File: config.mk
export PLATFORM = asap7
export DESIGN_NAME = ifft_frame_reader_flat
export DESIGN_NICKNAME = d
export VERILOG_FILES = /design/src/rtl/ifft_frame_reader_if.sv /design/src/rtl/ifft_frame_reader.sv /design/src/flat_wrapper.sv
export SDC_FILE = /design/constraint.sdc
export NUM_CORES = 1
export LEC_CHECK = 0
export BUFFER_PORTS_ARGS = -buffer_cell BUFx2_ASAP7_75t_R
export CORE_UTILIZATION = 30
export CORNER = WC
export DETAILED_ROUTE_END_ITERATION = 7
export PLACE_DENSITY_LB_ADDON = 0.3
export SLEW_MARGIN = 20
export SYNTH_ARGS = -nofsm -noshare
export SYNTH_HDL_FRONTEND = slang
export SYNTH_SLANG_ARGS = --single-unit
File: constraint.sdc
# times in ps, capacitances in fF
create_clock -name clk -period 407 [get_ports clk]
set_input_delay 81.4 -clock clk [delete_from_list [all_inputs] [get_ports clk]]
set_output_delay 81.4 -clock clk [all_outputs]
set_load 3 [all_outputs]
File: src/rtl/ifft_frame_reader_if.sv
// Purpose: bundles the frame-reader handshake, buffer read port and output
// sample stream so the reader and its environment connect through one port.
// Signals:
//   start      environment -> reader   1-cycle pulse, a full frame is buffered
//   busy       reader -> environment   frame in progress
//   raddr      reader -> buffer        read address (combinational read)
//   rdata      buffer -> reader        read data for raddr, same cycle
//   out_valid  reader -> downstream    output sample valid
//   out_ready  downstream -> reader    sample accepted when valid & ready
//   out_re     reader -> downstream    real part (upper half of buffer word)
//   out_im     reader -> downstream    imaginary part (lower half of buffer word)
//   out_idx    reader -> downstream    natural-order index of presented sample
//   out_last   reader -> downstream    marks the sample with out_idx = N-1
//   done       reader -> environment   1-cycle pulse after last acceptance
// Modports: master = reader side, slave = environment/buffer/downstream side.
interface ifft_frame_reader_if #(
    parameter int unsigned DW = 28,
    parameter int unsigned AW = 5
);
    logic              start;
    logic              busy;
    logic [AW-1:0]     raddr;
    logic [DW-1:0]     rdata;
    logic              out_valid;
    logic              out_ready;
    logic [DW/2-1:0]   out_re;
    logic [DW/2-1:0]   out_im;
    logic [AW-1:0]     out_idx;
    logic              out_last;
    logic              done;

    modport master (
        input  start,
        input  rdata,
        input  out_ready,
        output busy,
        output raddr,
        output out_valid,
        output out_re,
        output out_im,
        output out_idx,
        output out_last,
        output done
    );

    modport slave (
        output start,
        output rdata,
        output out_ready,
        input  busy,
        input  raddr,
        input  out_valid,
        input  out_re,
        input  out_im,
        input  out_idx,
        input  out_last,
        input  done
    );
endinterface

File: src/rtl/ifft_frame_reader.sv
// Purpose: drains one complete N-point frame from the frame buffer per start
// pulse as a valid/ready sample stream, generating the buffer read address
// (natural or bit-reversed order) and re-timing the combinational read data
// into a registered output stage; pulses done after the last acceptance.
// Ports:
//   clk    rising-edge clock
//   reset  synchronous, active-high reset
//   bus    ifft_frame_reader_if.master: start/busy/done handshake, buffer
//          read port (raddr/rdata) and the out_* sample stream
module ifft_frame_reader #(
    parameter int unsigned DW     = 28,
    parameter int unsigned AW     = 5,
    parameter bit          BITREV = 1'b1
) (
    input  logic                  clk,
    input  logic                  reset,
    ifft_frame_reader_if.master   bus
);

    localparam int unsigned HW       = DW / 2;
    localparam int unsigned N        = 1 << AW;
    localparam logic [AW-1:0] LAST_IDX = AW'(N - 1);

    typedef enum logic [1:0] {
        IDLE  = 2'd0,
        READ  = 2'd1,
        DRAIN = 2'd2
    } state_t;

    state_t            state_q,     state_d;
    logic [AW-1:0]     cnt_q,       cnt_d;
    logic              busy_q,      busy_d;
    logic              out_valid_q, out_valid_d;
    logic [HW-1:0]     out_re_q,    out_re_d;
    logic [HW-1:0]     out_im_q,    out_im_d;
    logic [AW-1:0]     out_idx_q,   out_idx_d;
    logic              out_last_q,  out_last_d;
    logic              done_q,      done_d;

    logic [AW-1:0]     cnt_rev_c;
    logic              load_c;

    // Bit-reversed view of the read counter.
    for (genvar i = 0; i < AW; i++) begin : g_rev
        assign cnt_rev_c[i] = cnt_q[AW-1-i];
    end

    // Address depends only on registered cnt, never on out_ready.
    assign bus.raddr = BITREV ? cnt_rev_c : cnt_q;

    // Output stage may take a new word when empty or being emptied this cycle.
    assign load_c = ~out_valid_q | bus.out_ready;

    // Next-state and output-stage logic.
    always_comb begin
        state_d     = state_q;
        cnt_d       = cnt_q;
        busy_d      = busy_q;
        out_valid_d = out_valid_q;
        out_re_d    = out_re_q;
        out_im_d    = out_im_q;
        out_idx_d   = out_idx_q;
        out_last_d  = out_last_q;
        done_d      = 1'b0;

        unique case (state_q)
            IDLE: begin
                if (bus.start) begin
                    state_d = READ;
                    cnt_d   = '0;
                    busy_d  = 1'b1;
                end
            end

            READ: begin
                if (load_c) begin
                    out_re_d    = bus.rdata[DW-1:HW];
                    out_im_d    = bus.rdata[HW-1:0];
                    out_idx_d   = cnt_q;
                    out_last_d  = (cnt_q == LAST_IDX);
                    out_valid_d = 1'b1;
                    cnt_d       = cnt_q + AW'(1);
                    // Last word loaded; counter wraps to 0 and raddr goes unused.
                    if (cnt_q == LAST_IDX) begin
                        state_d = DRAIN;
                    end
                end
            end

            DRAIN: begin
                if (bus.out_ready) begin
                    out_valid_d = 1'b0;
                    out_last_d  = 1'b0;
                    busy_d      = 1'b0;
                    done_d      = 1'b1;
                    state_d     = IDLE;
                end
            end

            default: begin
                state_d = IDLE;
            end
        endcase
    end

    // State and output registers.
    always_ff @(posedge clk) begin
        if (reset) begin
            state_q     <= IDLE;
            cnt_q       <= '0;
            busy_q      <= 1'b0;
            out_valid_q <= 1'b0;
            out_re_q    <= '0;
            out_im_q    <= '0;
            out_idx_q   <= '0;
            out_last_q  <= 1'b0;
            done_q      <= 1'b0;
        end else begin
            state_q     <= state_d;
            cnt_q       <= cnt_d;
            busy_q      <= busy_d;
            out_valid_q <= out_valid_d;
            out_re_q    <= out_re_d;
            out_im_q    <= out_im_d;
            out_idx_q   <= out_idx_d;
            out_last_q  <= out_last_d;
            done_q      <= done_d;
        end
    end

    assign bus.busy      = busy_q;
    assign bus.out_valid = out_valid_q;
    assign bus.out_re    = out_re_q;
    assign bus.out_im    = out_im_q;
    assign bus.out_idx   = out_idx_q;
    assign bus.out_last  = out_last_q;
    assign bus.done      = done_q;

endmodule

File: src/flat_wrapper.sv
// flat-port wrapper written by rule: the top's interface ports become plain ports
module ifft_frame_reader_flat 
#(
    parameter int unsigned DW     = 28,
    parameter int unsigned AW     = 5,
    parameter bit          BITREV = 1'b1
)
  (clk, reset, bus_start, bus_rdata, bus_out_ready, bus_busy, bus_raddr, bus_out_valid, bus_out_re, bus_out_im, bus_out_idx, bus_out_last, bus_done);
  ifft_frame_reader_if #(.DW(DW), .AW(AW)) bus_i ();
  input  logic clk;
  input  logic reset;
  input wire logic [$bits(bus_i.start)-1:0] bus_start;
  input wire logic [$bits(bus_i.rdata)-1:0] bus_rdata;
  input wire logic [$bits(bus_i.out_ready)-1:0] bus_out_ready;
  output wire logic [$bits(bus_i.busy)-1:0] bus_busy;
  output wire logic [$bits(bus_i.raddr)-1:0] bus_raddr;
  output wire logic [$bits(bus_i.out_valid)-1:0] bus_out_valid;
  output wire logic [$bits(bus_i.out_re)-1:0] bus_out_re;
  output wire logic [$bits(bus_i.out_im)-1:0] bus_out_im;
  output wire logic [$bits(bus_i.out_idx)-1:0] bus_out_idx;
  output wire logic [$bits(bus_i.out_last)-1:0] bus_out_last;
  output wire logic [$bits(bus_i.done)-1:0] bus_done;
  assign bus_i.start = bus_start;
  assign bus_i.rdata = bus_rdata;
  assign bus_i.out_ready = bus_out_ready;
  assign bus_busy = bus_i.busy;
  assign bus_raddr = bus_i.raddr;
  assign bus_out_valid = bus_i.out_valid;
  assign bus_out_re = bus_i.out_re;
  assign bus_out_im = bus_i.out_im;
  assign bus_out_idx = bus_i.out_idx;
  assign bus_out_last = bus_i.out_last;
  assign bus_done = bus_i.done;
  ifft_frame_reader #(.DW(DW), .AW(AW), .BITREV(BITREV)) u_core (.clk(clk), .reset(reset), .bus(bus_i));
endmodule
# Yosys cells after proc, flatten, opt, wreduce, memory -nomap -nowiden

Index checks and enable logic that the tools add are counted.

Register bits after elaboration: 44
Input bits: 32
Output and inout bits: 42
Word-level logic and storage cells: 46

Add/subtract/negate cells: 1
Equality and inequality tests: 7
Muxes and demuxes: 16
Bitwise operators: 3
Reduce and logical (&&, ||, !) cells: 10

Operators by type and width:

| cell                  | count |
|---|---|
| $mux W5               | 2 |
| $pmux W5 S2           | 1 |
| $reduce_and A3 Y1     | 3 |
| $mux W2               | 4 |
| $pmux W1 S2           | 3 |
| $pmux W2 S3           | 1 |
| $reduce_bool A2 Y1    | 3 |
| $add A5 B1 Y5 const B | 1 |
| $eq A5 B5 Y1 const B  | 1 |
| $mux W1               | 5 |
| $ne A2 B1 Y1 const B  | 2 |
| $ne A2 B2 Y1 const B  | 2 |
| $reduce_and A4 Y1     | 1 |
| $eq A2 B1 Y1 const B  | 1 |
| $eq A2 B2 Y1 const B  | 1 |
| $logic_not A2 Y1      | 1 |
| $not A1 Y1            | 2 |
| $reduce_and A2 Y1     | 1 |
| $reduce_or A2 Y1      | 1 |
| $or A1 B1 Y1          | 1 |

# Logic depth before layout (Yosys ltp)

Gate-level depths: netlist of run 1.

Depth in word-level cells: 4
Mapped depth: 6
Depth with buffers taken out: 4

# Worst setup path after synthesis of run 1

OpenSTA, ideal clock, no wires.

Path type: reg2reg
Start: register u_core.out_valid_q (netlist: u_core.bus.out_valid)
End: register u_core.out_im_q[0] (netlist: u_core.bus.out_im[0])
Library setup time: 26.9 ps
Data arrival time: 336.7 ps
Path slack: 43.5 ps
Stages on the path, launching flop included: 7
Clock period less this slack: 363.5 ps
Cell sequence: DFFHQNx1 OR2x4 AND3x1 BUFx3 BUFx3 OA211x2 BUFx6f

Word-level cells in the longest chain between the ends: 3

Ends and longest elaborated chain:

| element                     | line                     | source |
|---|---|---|
| start: declaration          | ifft_frame_reader.sv:33  | `logic out_valid_q, out_valid_d;` |
| start signal: assignment    | ifft_frame_reader.sv:122 | `out_valid_q <= out_valid_d;` |
| $not A1 Y1                  | ifft_frame_reader.sv:52  | `assign load_c = ~out_valid_q \| bus.out_ready;` |
| $or A1 B1 Y1                | ifft_frame_reader.sv:52  |  |
| $reduce_and A2 Y1 (no line) | --                       |  |
| end signal: assignment      | ifft_frame_reader.sv:124 | `out_im_q <= out_im_d;` |
| end: declaration            | ifft_frame_reader.sv:35  | `logic [HW-1:0] out_im_q, out_im_d;` |

Every way passes these cells.
A chain may end at the register's enable or synchronous reset.

# Final worst setup path of run 1

Start: register u_core.out_valid_q (netlist: u_core.bus.out_valid)
End: register u_core.out_re_q[13] (netlist: u_core.bus.out_re[13])

Word-level cells in the longest chain between the ends: 3

Ends and longest elaborated chain:

| element                     | line                     | source |
|---|---|---|
| $not A1 Y1                  | ifft_frame_reader.sv:52  |  |
| $or A1 B1 Y1                | ifft_frame_reader.sv:52  |  |
| $reduce_and A2 Y1 (no line) | --                       |  |
| end signal: assignment      | ifft_frame_reader.sv:123 | `out_re_q <= out_re_d;` |
| end: declaration            | ifft_frame_reader.sv:34  | `logic [HW-1:0] out_re_q, out_re_d;` |

Every way passes these cells.

==> results of run 1 <==
==> registers in the layout, summed over array words and instances (netlist names) <==
signal                flops
u_core.bus.out_im        14
u_core.bus.out_re        14
u_core.state_q            2
u_core.bus.busy           1
u_core.bus.out_last       1
u_core.bus.out_idx        5
u_core.bus.done           1
u_core.cnt_q              5
u_core.bus.out_valid      1
==> power by group through the flow <==
stage               clock, mW  sequential (mW)  combinational (mW)
finish                 0.0478            0.114              0.0492
global placement            0            0.118              0.0498
floorplan                   0            0.118              0.0508
CTS                    0.0495            0.114              0.0500
detailed placement          0            0.118              0.0498
global route           0.0526            0.114              0.0522
==> metal layers <==
layer	up-vias	track usage [%]	share of wire, %
M6	0	0	0
M3	115	8.62	44
M5	0	0.995	3.5
M1	812	-	-
M4	35	2.78	12
M7	-	0	0
M2	1001	9.82	40
==> kinds of logic after synthesis <==
logic type	count (synthesis)	synth area share, %
DFF	44	41.3
buffers and inverters	91	23.8
AOI/OAI and AO/OA	48	17.5
and+or+nand+nor	58	17.3
==> synthesized netlist by cell type, drive strengths merged <==
library cell	count	area share, %
AND2	1	0.28
AND3	3	0.85
AND4	2	0.66
AO21	4	1.1
AOI21	3	1.1
AOI22	1	0.47
BUF	45	17
DFFHQN	44	41
INV	46	6.5
NAND2	7	2.0
NAND3	1	0.52
NOR2	5	1.4
OA21	5	1.6
OA211	35	13
OR2	30	8.9
OR3	7	2.0
OR4	2	0.70
==> worst max-delay path, cell delays in order (launching register included) <==
cell	delay, ps
DFFHQNx1	109
NOR2x1	34
OR3x2	58
BUFx6f	40
OR2x4	63
OA211x2	54
==> final cells by class <==
class                      count  area, sq um
inverter                      46         2.01
multi-input combinational    106         10.8
timing repair buffer          77         5.76
tap                           74         2.16
clock buffer                   8        0.627
fill                         511         66.7
sequential                    44         12.8
==> worst paths after layout <==
check	from	endpoint
worst max-delay path	u_core.bus.out_valid	u_core.bus.out_re[13]
worst max register to register	u_core.bus.out_valid	u_core.bus.out_re[13]
worst min register to register	u_core.cnt_q[4]	u_core.cnt_q[4]
worst min-delay path	reset	u_core.state_q[1]
==> metrics.txt, run 1 <==
Hold WC Path Type=in -> reg; share of layout cells above drive strength 1=56.2%; chip width=12.2 um; hold-critical path depth=2; Max VDD drop=0.00191 V; num ports=74; DP Area=33.6 sq um; critical path data required time=487 ps; CP startpoint kind=flop; Tmin final=373 ps; most common cell after layout, fill and taps aside=BUFx2; postcts setup bufs=0; most frequent cells in the layout=BUFx2 (80), INVx1 (46), DFFHQNx1 (44), OA211x2 (35), OR2x2 (25); placer congestion estimate=0.503; wire per inst=1.52 um; clock share of power=22.7%; outcome=completed; first-pass GRT wire length=887 um; die height=12.2 um; Ys Warns=1; Clock Latency Late Sink=80 ps; combinational power share=23.3%; CTS Sinks=44; Max Clock Skew=7.46 ps; slew at the pin closest to its max-slew limit=105 ps; fraction of the yosys area taken by sequential cells=41.3%; TNS Setup=0 ps; Design Power=0.211 mW; Initial Util=30.8%; vias in the first global route=1995; ANT cells=0; Max Cap Viol=0; DRT Pass-1 Iters=3; wl on M2=219 um; Setup WS pre-CTS=43.8 ps; die area=148 sq um; Pleak=422 nW; Final Util=33.9%; post-CTS sizing=0; Psw=0.0582 mW; pin count of the biggest net entering global routing=37; Final ANT Viol Nets=0; total placed cells including tap cells=347; worst setup margin=33.9 ps; port bufs=73; initial DRC count=29; Net Sw Frac=27.6%; final worst-path cycle share=91.7%; total gr overflow=0; total CTS buffers=5; post-synthesis cell count=241; syn nets=273; Fin Hold WS=26.2 ps; M3 Routed Length=237 um; routed wl M4=63 um; unrepaired setup endpoints after global routing=false; All-Layer GR Usage=4.52%; R2R depth=5; post-layout net count=312; sequential share of power=54.0%; Mapped Avg Cell Area=0.129 sq um; cell internal pwr=0.152 mW; Reg2Reg Setup Slack=34 ps; post-DP HPWL=402 um; DRC violations left=0; core area=101 sq um; Max FO, Critical Path=34; Final Routed Wirelength=541 um; cell area after layout=34.2 sq um; clock-pin transition on the worst setup and hold timing paths=59 ps; Finished Layout Cells=355; post-DR vias/cell=5.53; Hold Fails Final Rpt=0; H-Tree Depth=2; CTS tree=built; f_max=2.68 GHz; Final setup viols=0; Max transition margin=67.1%; Cell Area, Synth=31.0 sq um; Worst setup EP type=flop; Pins Over Slew Limit=0; Seq cells post-synth=44; worst setup path class=reg -> reg; Synth cell types=23; Cell Rows=37; Post-CTS Hold Buffers=0; clk root buf=BUFx2; Via Count=1963; Power Density=6170 mW/mm^2; Max clock buf depth=2; worst path arrival time=453 ps; P&R area growth vs syn=10.2%
No activity file was read; power rests on OpenSTA's default activity.
==> run 2, diff against run 1 <==
--- a/config.mk
+++ b/config.mk
@@ -5,7 +5,7 @@
 export SDC_FILE = /design/constraint.sdc
 export NUM_CORES = 1
 export LEC_CHECK = 0
-export BUFFER_PORTS_ARGS = -buffer_cell BUFx2_ASAP7_75t_R
+export BUFFER_PORTS_ARGS = -buffer_cell BUFx4_ASAP7_75t_R
 export CORE_UTILIZATION = 30
 export CORNER = WC
 export DETAILED_ROUTE_END_ITERATION = 7
==> run 2 against run 1 <==
  * Die area is the same
  * Worst setup slack gained 1.4 ps
  * Via count grew 0.51%
  * Combinational power grew 15%
  * Critical path depth shrank 3
  * Register-to-register slack gained 4 ps
  * Final area grew 6.6%
  * Sequential power is essentially flat
  * Clock skew grew 1.2 ps
  * Sequential cell count is the same
  * Critical path type is now reg -> out
  * Largest cell class unchanged
==> metrics.txt, run 2 (synthesis results as in run 1) <==
outcome=completed (unchanged); post-DP HPWL=416 um (was 402 um); Pleak=507 nW (was 422 nW); core area=101 sq um (unchanged); Via Count=1973 (was 1963); ANT cells=0 (unchanged); Clock Latency Late Sink=81 ps (was 80 ps); wire per inst=1.56 um (was 1.52 um); Max transition margin=71.5% (was 67.1%); Design Power=0.219 mW (was 0.211 mW); slew at the pin closest to its max-slew limit=91.2 ps (was 105 ps); num ports=74 (unchanged); post-layout net count=314 (was 312); Max Cap Viol=0 (unchanged); Max Clock Skew=8.64 ps (was 7.46 ps); All-Layer GR Usage=4.63% (was 4.52%); CTS tree=built (unchanged); vias in the first global route=1913 (was 1995); M3 Usage GRT=8.65% (was 8.62%); Setup WS pre-CTS=42.9 ps (was 43.8 ps); Post-CTS Hold Buffers=0 (unchanged); share of layout cells above drive strength 1=56.4% (was 56.2%); post-CTS sizing=0 (unchanged); postcts setup bufs=0 (unchanged); die height=12.2 um (unchanged); f_max=2.69 GHz (was 2.68 GHz); CP startpoint kind=flop (unchanged); pin count of the biggest net entering global routing=34 (was 37); GR Util M2=10.5% (was 9.82%); Hold WC Path Type=in -> reg (unchanged); Final Routed Wirelength=557 um (was 541 um); worst setup path class=reg -> out (was reg -> reg); Final Util=36.1% (was 33.9%); port bufs=73 (unchanged); clock-pin transition on the worst setup and hold timing paths=62 ps (was 59 ps); P&R area growth vs syn=17.4% (was 10.2%); Final setup viols=0 (unchanged); Max VDD drop=0.00132 V (was 0.00191 V); critical path data required time=326 ps (was 487 ps); total gr overflow=0 (unchanged); Max clock buf depth=2 (unchanged); most frequent cells in the layout=BUFx4 (73), INVx1 (46), DFFHQNx1 (44), OA211x2 (35), OR2x2 (25) (was BUFx2 (80), INVx1 (46), DFFHQNx1 (44), OA211x2 (35), OR2x2 (25)); Final ANT Viol Nets=0 (unchanged); CTS Sinks=44 (unchanged); Tmin final=372 ps (was 373 ps); DRT Pass-1 Iters=2 (was 3); first-pass GRT wire length=902 um (was 887 um); Hold Fails Final Rpt=0 (unchanged); most common cell after layout, fill and taps aside=BUFx4 (was BUFx2); worst setup margin=35.2 ps (was 33.9 ps); total CTS buffers=5 (unchanged); final worst-path cycle share=91.3% (was 91.7%); unrepaired setup endpoints after global routing=false (unchanged); Cell Rows=37 (unchanged); die area=148 sq um (unchanged); H-Tree Depth=2 (unchanged); post-DR vias/cell=5.54 (was 5.53); Power Density=6010 mW/mm^2 (was 6170 mW/mm^2); Initial Util=30.8% (unchanged); chip width=12.2 um (unchanged); Worst setup EP type=output pin (was flop); Most Used Layer, Global Route=M2 (unchanged); DRC violations left=0 (unchanged); M4 Use GR=2.65% (was 2.78%); worst path arrival time=290 ps (was 453 ps); TNS Setup=0 ps (unchanged); Pins Over Slew Limit=0 (unchanged); clk root buf=BUFx2 (unchanged); initial DRC count=36 (was 29); Max FO, Critical Path=5 (was 34); placer congestion estimate=0.503 (about the same)
==> run 2: cell types whose count changed in the layout (fill, tap and decap cells not counted) <==
cell and delta:
BUFx2 -71, BUFx3 -2, BUFx4 +73, BUFx4f +1, BUFx5 -1, BUFx6f +1
==> run 2: critical path: stages (launching register included) <==
cell and delay [ps]:
DFFHQNx1 109, INVx1 46, BUFx4 55
==> run 2: path summary, 6_finish.rpt <==
path | startpoint | to | slack, ps | cells past startpoint
worst max-delay path | u_core.cnt_q[0] | bus_raddr[4] | 35 | 2
worst min-delay path | reset | u_core.state_q[1] | 21 | 2
worst max register to register | u_core.bus.out_valid | u_core.cnt_q[1] | 38 | 5
worst min register to register | u_core.cnt_q[4] | u_core.cnt_q[4] | 96 | 1
==> run 2: layer usage <==
metal	vias to the layer above	part of all wire (%)	wire [um]
M1	815	-	-
M2	1004	41	229
M3	122	44	246
M4	32	12	66
M5	0	2.7	15
M6	0	0	0
M7	-	0	0
==> run 2: per-stage QoR <==
step | instance area, sq um | hold slack, ps | cells
after global placement | 35.9 | 97.0 | 349
after floorplan | 31.0 | 89.8 | 241
final | 36.5 | 20.9 | 356
after CTS | 36.5 | 19.7 | 356
after detailed placement | 35.9 | 95.6 | 349
after global routing | 36.5 | 16.5 | 356
==> run 2: report_power, final <==
| group | switching, mW | internal [mW] |
|---|---|---|
| Sequential | 0.00274 | 0.111 |
| Clock | 0.0315 | 0.0168 |
| Combinational | 0.0249 | 0.0312 |
==> run 2: area by class of cell <==
cell class / instances / area [sq um]
Fill cell: 513 / 64.4
Sequential cell: 44 / 12.8
Multi-Input combinational cell: 106 / 10.8
Timing Repair Buffer: 79 / 8.03
Tap cell: 74 / 2.16
Inverter: 46 / 2.01
Clock buffer: 7 / 0.598
==> run 3, diff against run 2 <==
--- a/config.mk
+++ b/config.mk
@@ -6,7 +6,7 @@
 export NUM_CORES = 1
 export LEC_CHECK = 0
 export BUFFER_PORTS_ARGS = -buffer_cell BUFx4_ASAP7_75t_R
-export CORE_UTILIZATION = 30
+export CORE_UTILIZATION = 52
 export CORNER = WC
 export DETAILED_ROUTE_END_ITERATION = 7
 export PLACE_DENSITY_LB_ADDON = 0.3
==> run 3 against run 2 <==
  * Sequential cell count unchanged
  * Clock power shrank 3%
  * Utilization grew 26 points
  * First-iteration DRC count down 67%
  * Critical path type unchanged
  * Largest power group unchanged
==> metrics.txt, run 3 (synthesis results as in run 1) <==
Pleak=510 nW (was 507 nW); routed wl M4=42 um (was 66 um); worst setup path class=reg -> out (unchanged); total gr overflow=0 (unchanged); worst path arrival time=286 ps (was 290 ps); post-DR vias/cell=5.76 (was 5.54); total placed cells including tap cells=330 (was 349); area of the multi-input gates=10.8 sq um (unchanged); die height=9.73 um (was 12.2 um); Tmin final=367 ps (was 372 ps); Post-CTS Hold Buffers=0 (unchanged); P&R area growth vs syn=15.9% (was 17.4%); fillcell total=325 (was 513); most frequent cells in the layout=BUFx4 (73), INVx1 (46), DFFHQNx1 (44), OA211x2 (35), OR2x2 (25) (unchanged); port bufs=73 (unchanged); Power Density=6060 mW/mm^2 (was 6010 mW/mm^2); wl on M2=223 um (was 229 um); Final ANT Viol Nets=0 (unchanged); max layer used=M5 (unchanged); Max Cap Viol=0 (unchanged); Initial Util=53.5% (was 30.8%); unrepaired setup endpoints after global routing=false (unchanged); Max transition margin=75.0% (was 71.5%); H-Tree Depth=2 (unchanged); DRT Pass-1 Iters=3 (was 2); Clock Latency Late Sink=79 ps (was 81 ps); register area=12.8 sq um (unchanged); Worst setup EP type=output pin (unchanged); pin count of the biggest net entering global routing=35 (was 34); CTS Sinks=44 (unchanged); chip width=9.73 um (was 12.2 um); Max VDD drop=0.00198 V (was 0.00132 V); R2R depth=5 (unchanged); hold-critical path depth=2 (unchanged); Via Count=1948 (was 1973); Pins Over Slew Limit=0 (unchanged); clk root buf=BUFx2 (unchanged); Max FO, Critical Path=5 (unchanged); M3 Routed Length=221 um (was 246 um); crit path from=u_core.cnt_q[0] (unchanged); DRC violations left=0 (unchanged); post-layout net count=313 (was 314); clock-pin transition on the worst setup and hold timing paths=58 ps (was 62 ps); Max Clock Skew=7.55 ps (was 8.64 ps); die area=94.6 sq um (was 148 sq um); f_max=2.72 GHz (was 2.69 GHz); final worst-path cycle share=90.3% (was 91.3%); Fin Hold WS=25.4 ps (was 20.9 ps); FF-to-FF End=u_core.bus.out_re[13] (was u_core.cnt_q[1]); Hold Fails Final Rpt=0 (unchanged); wire per inst=1.53 um (was 1.56 um); most common cell after layout, fill and taps aside=BUFx4 (unchanged); Setup crit end=bus_raddr[4] (unchanged); Finished Layout Cells=338 (was 356); DP Area=35.3 sq um (was 35.9 sq um); placer congestion estimate=0.514 (was 0.503); ANT cells=0 (unchanged); Final setup viols=0 (unchanged); core area=58.0 sq um (was 101 sq um); worst r2r src=u_core.bus.out_valid (unchanged); Final Routed Wirelength=518 um (was 557 um); post-CTS sizing=0 (unchanged); share of layout cells above drive strength 1=56.4% (unchanged); outcome=completed (unchanged); CTS tree=built (unchanged); All-Layer GR Usage=6.77% (was 4.63%); Reg2Reg Setup Slack=42 ps (was 38 ps); hold path start=reset (unchanged); num ports=74 (unchanged); vias in the first global route=1914 (was 1913); first-pass GRT wire length=835 um (was 902 um); slew at the pin closest to its max-slew limit=80.0 ps (was 91.2 ps); Max clock buf depth=2 (unchanged); post-DP HPWL=395 um (was 416 um); cell area after layout=36.0 sq um (was 36.5 sq um); total CTS buffers=5 (unchanged); critical path data required time=326 ps (about the same); postcts setup bufs=0 (unchanged); Cell Rows=28 (was 37); CP startpoint kind=flop (unchanged); initial DRC count=12 (was 36); Hold WC Path Type=in -> reg (unchanged); TNS Setup=0 ps (unchanged)
==> run 3: cell type report <==
type                            instances  share of cell area (%)
Timing Repair Buffer                   78                    22.4
Multi-Input combinational cell        106                    30.1
Clock buffer                            8                    1.74
Inverter                               46                    5.59
Sequential cell                        44                    35.7
Tap cell                               56                    4.54
==> run 3: worst min path at each step <==
stage	slack, ps	to
detailed placement	95	u_core.cnt_q[4]
global route	18	u_core.state_q[0]
global placement	96	u_core.cnt_q[4]
finish	25	u_core.state_q[1]
CTS	23	u_core.state_q[0]
floorplan	90	u_core.cnt_q[4]
==> run 3: through the flow <==
step | util [%] | power (mW) | setup WS, ps
after CTS | 62.0 | 0.219 | 38.8
after detailed placement | 61.0 | 0.175 | 45.8
after global placement | 61.0 | 0.175 | 47.7
after floorplan | - | 0.169 | 43.5
final | 62.0 | 0.218 | 39.6
after global routing | 62.0 | 0.225 | 24.8
==> run 3: per-layer routing <==
layer,up-vias,track usage (%)
M1,814,-
M2,994,15.1
M3,94,11.8
M4,46,3.46
M5,0,2.99
M6,0,0
M7,-,0
==> run 3: where the power goes <==
group	switching (mW)	internal, mW
registers	0.00277	0.111
logic	0.0250	0.0314
clock network	0.0301	0.0170
==> run 3: worst max-delay path: stages (launching register included) <==
cell and delay, ps:
DFFHQNx1 108, INVx1 45, BUFx4 54
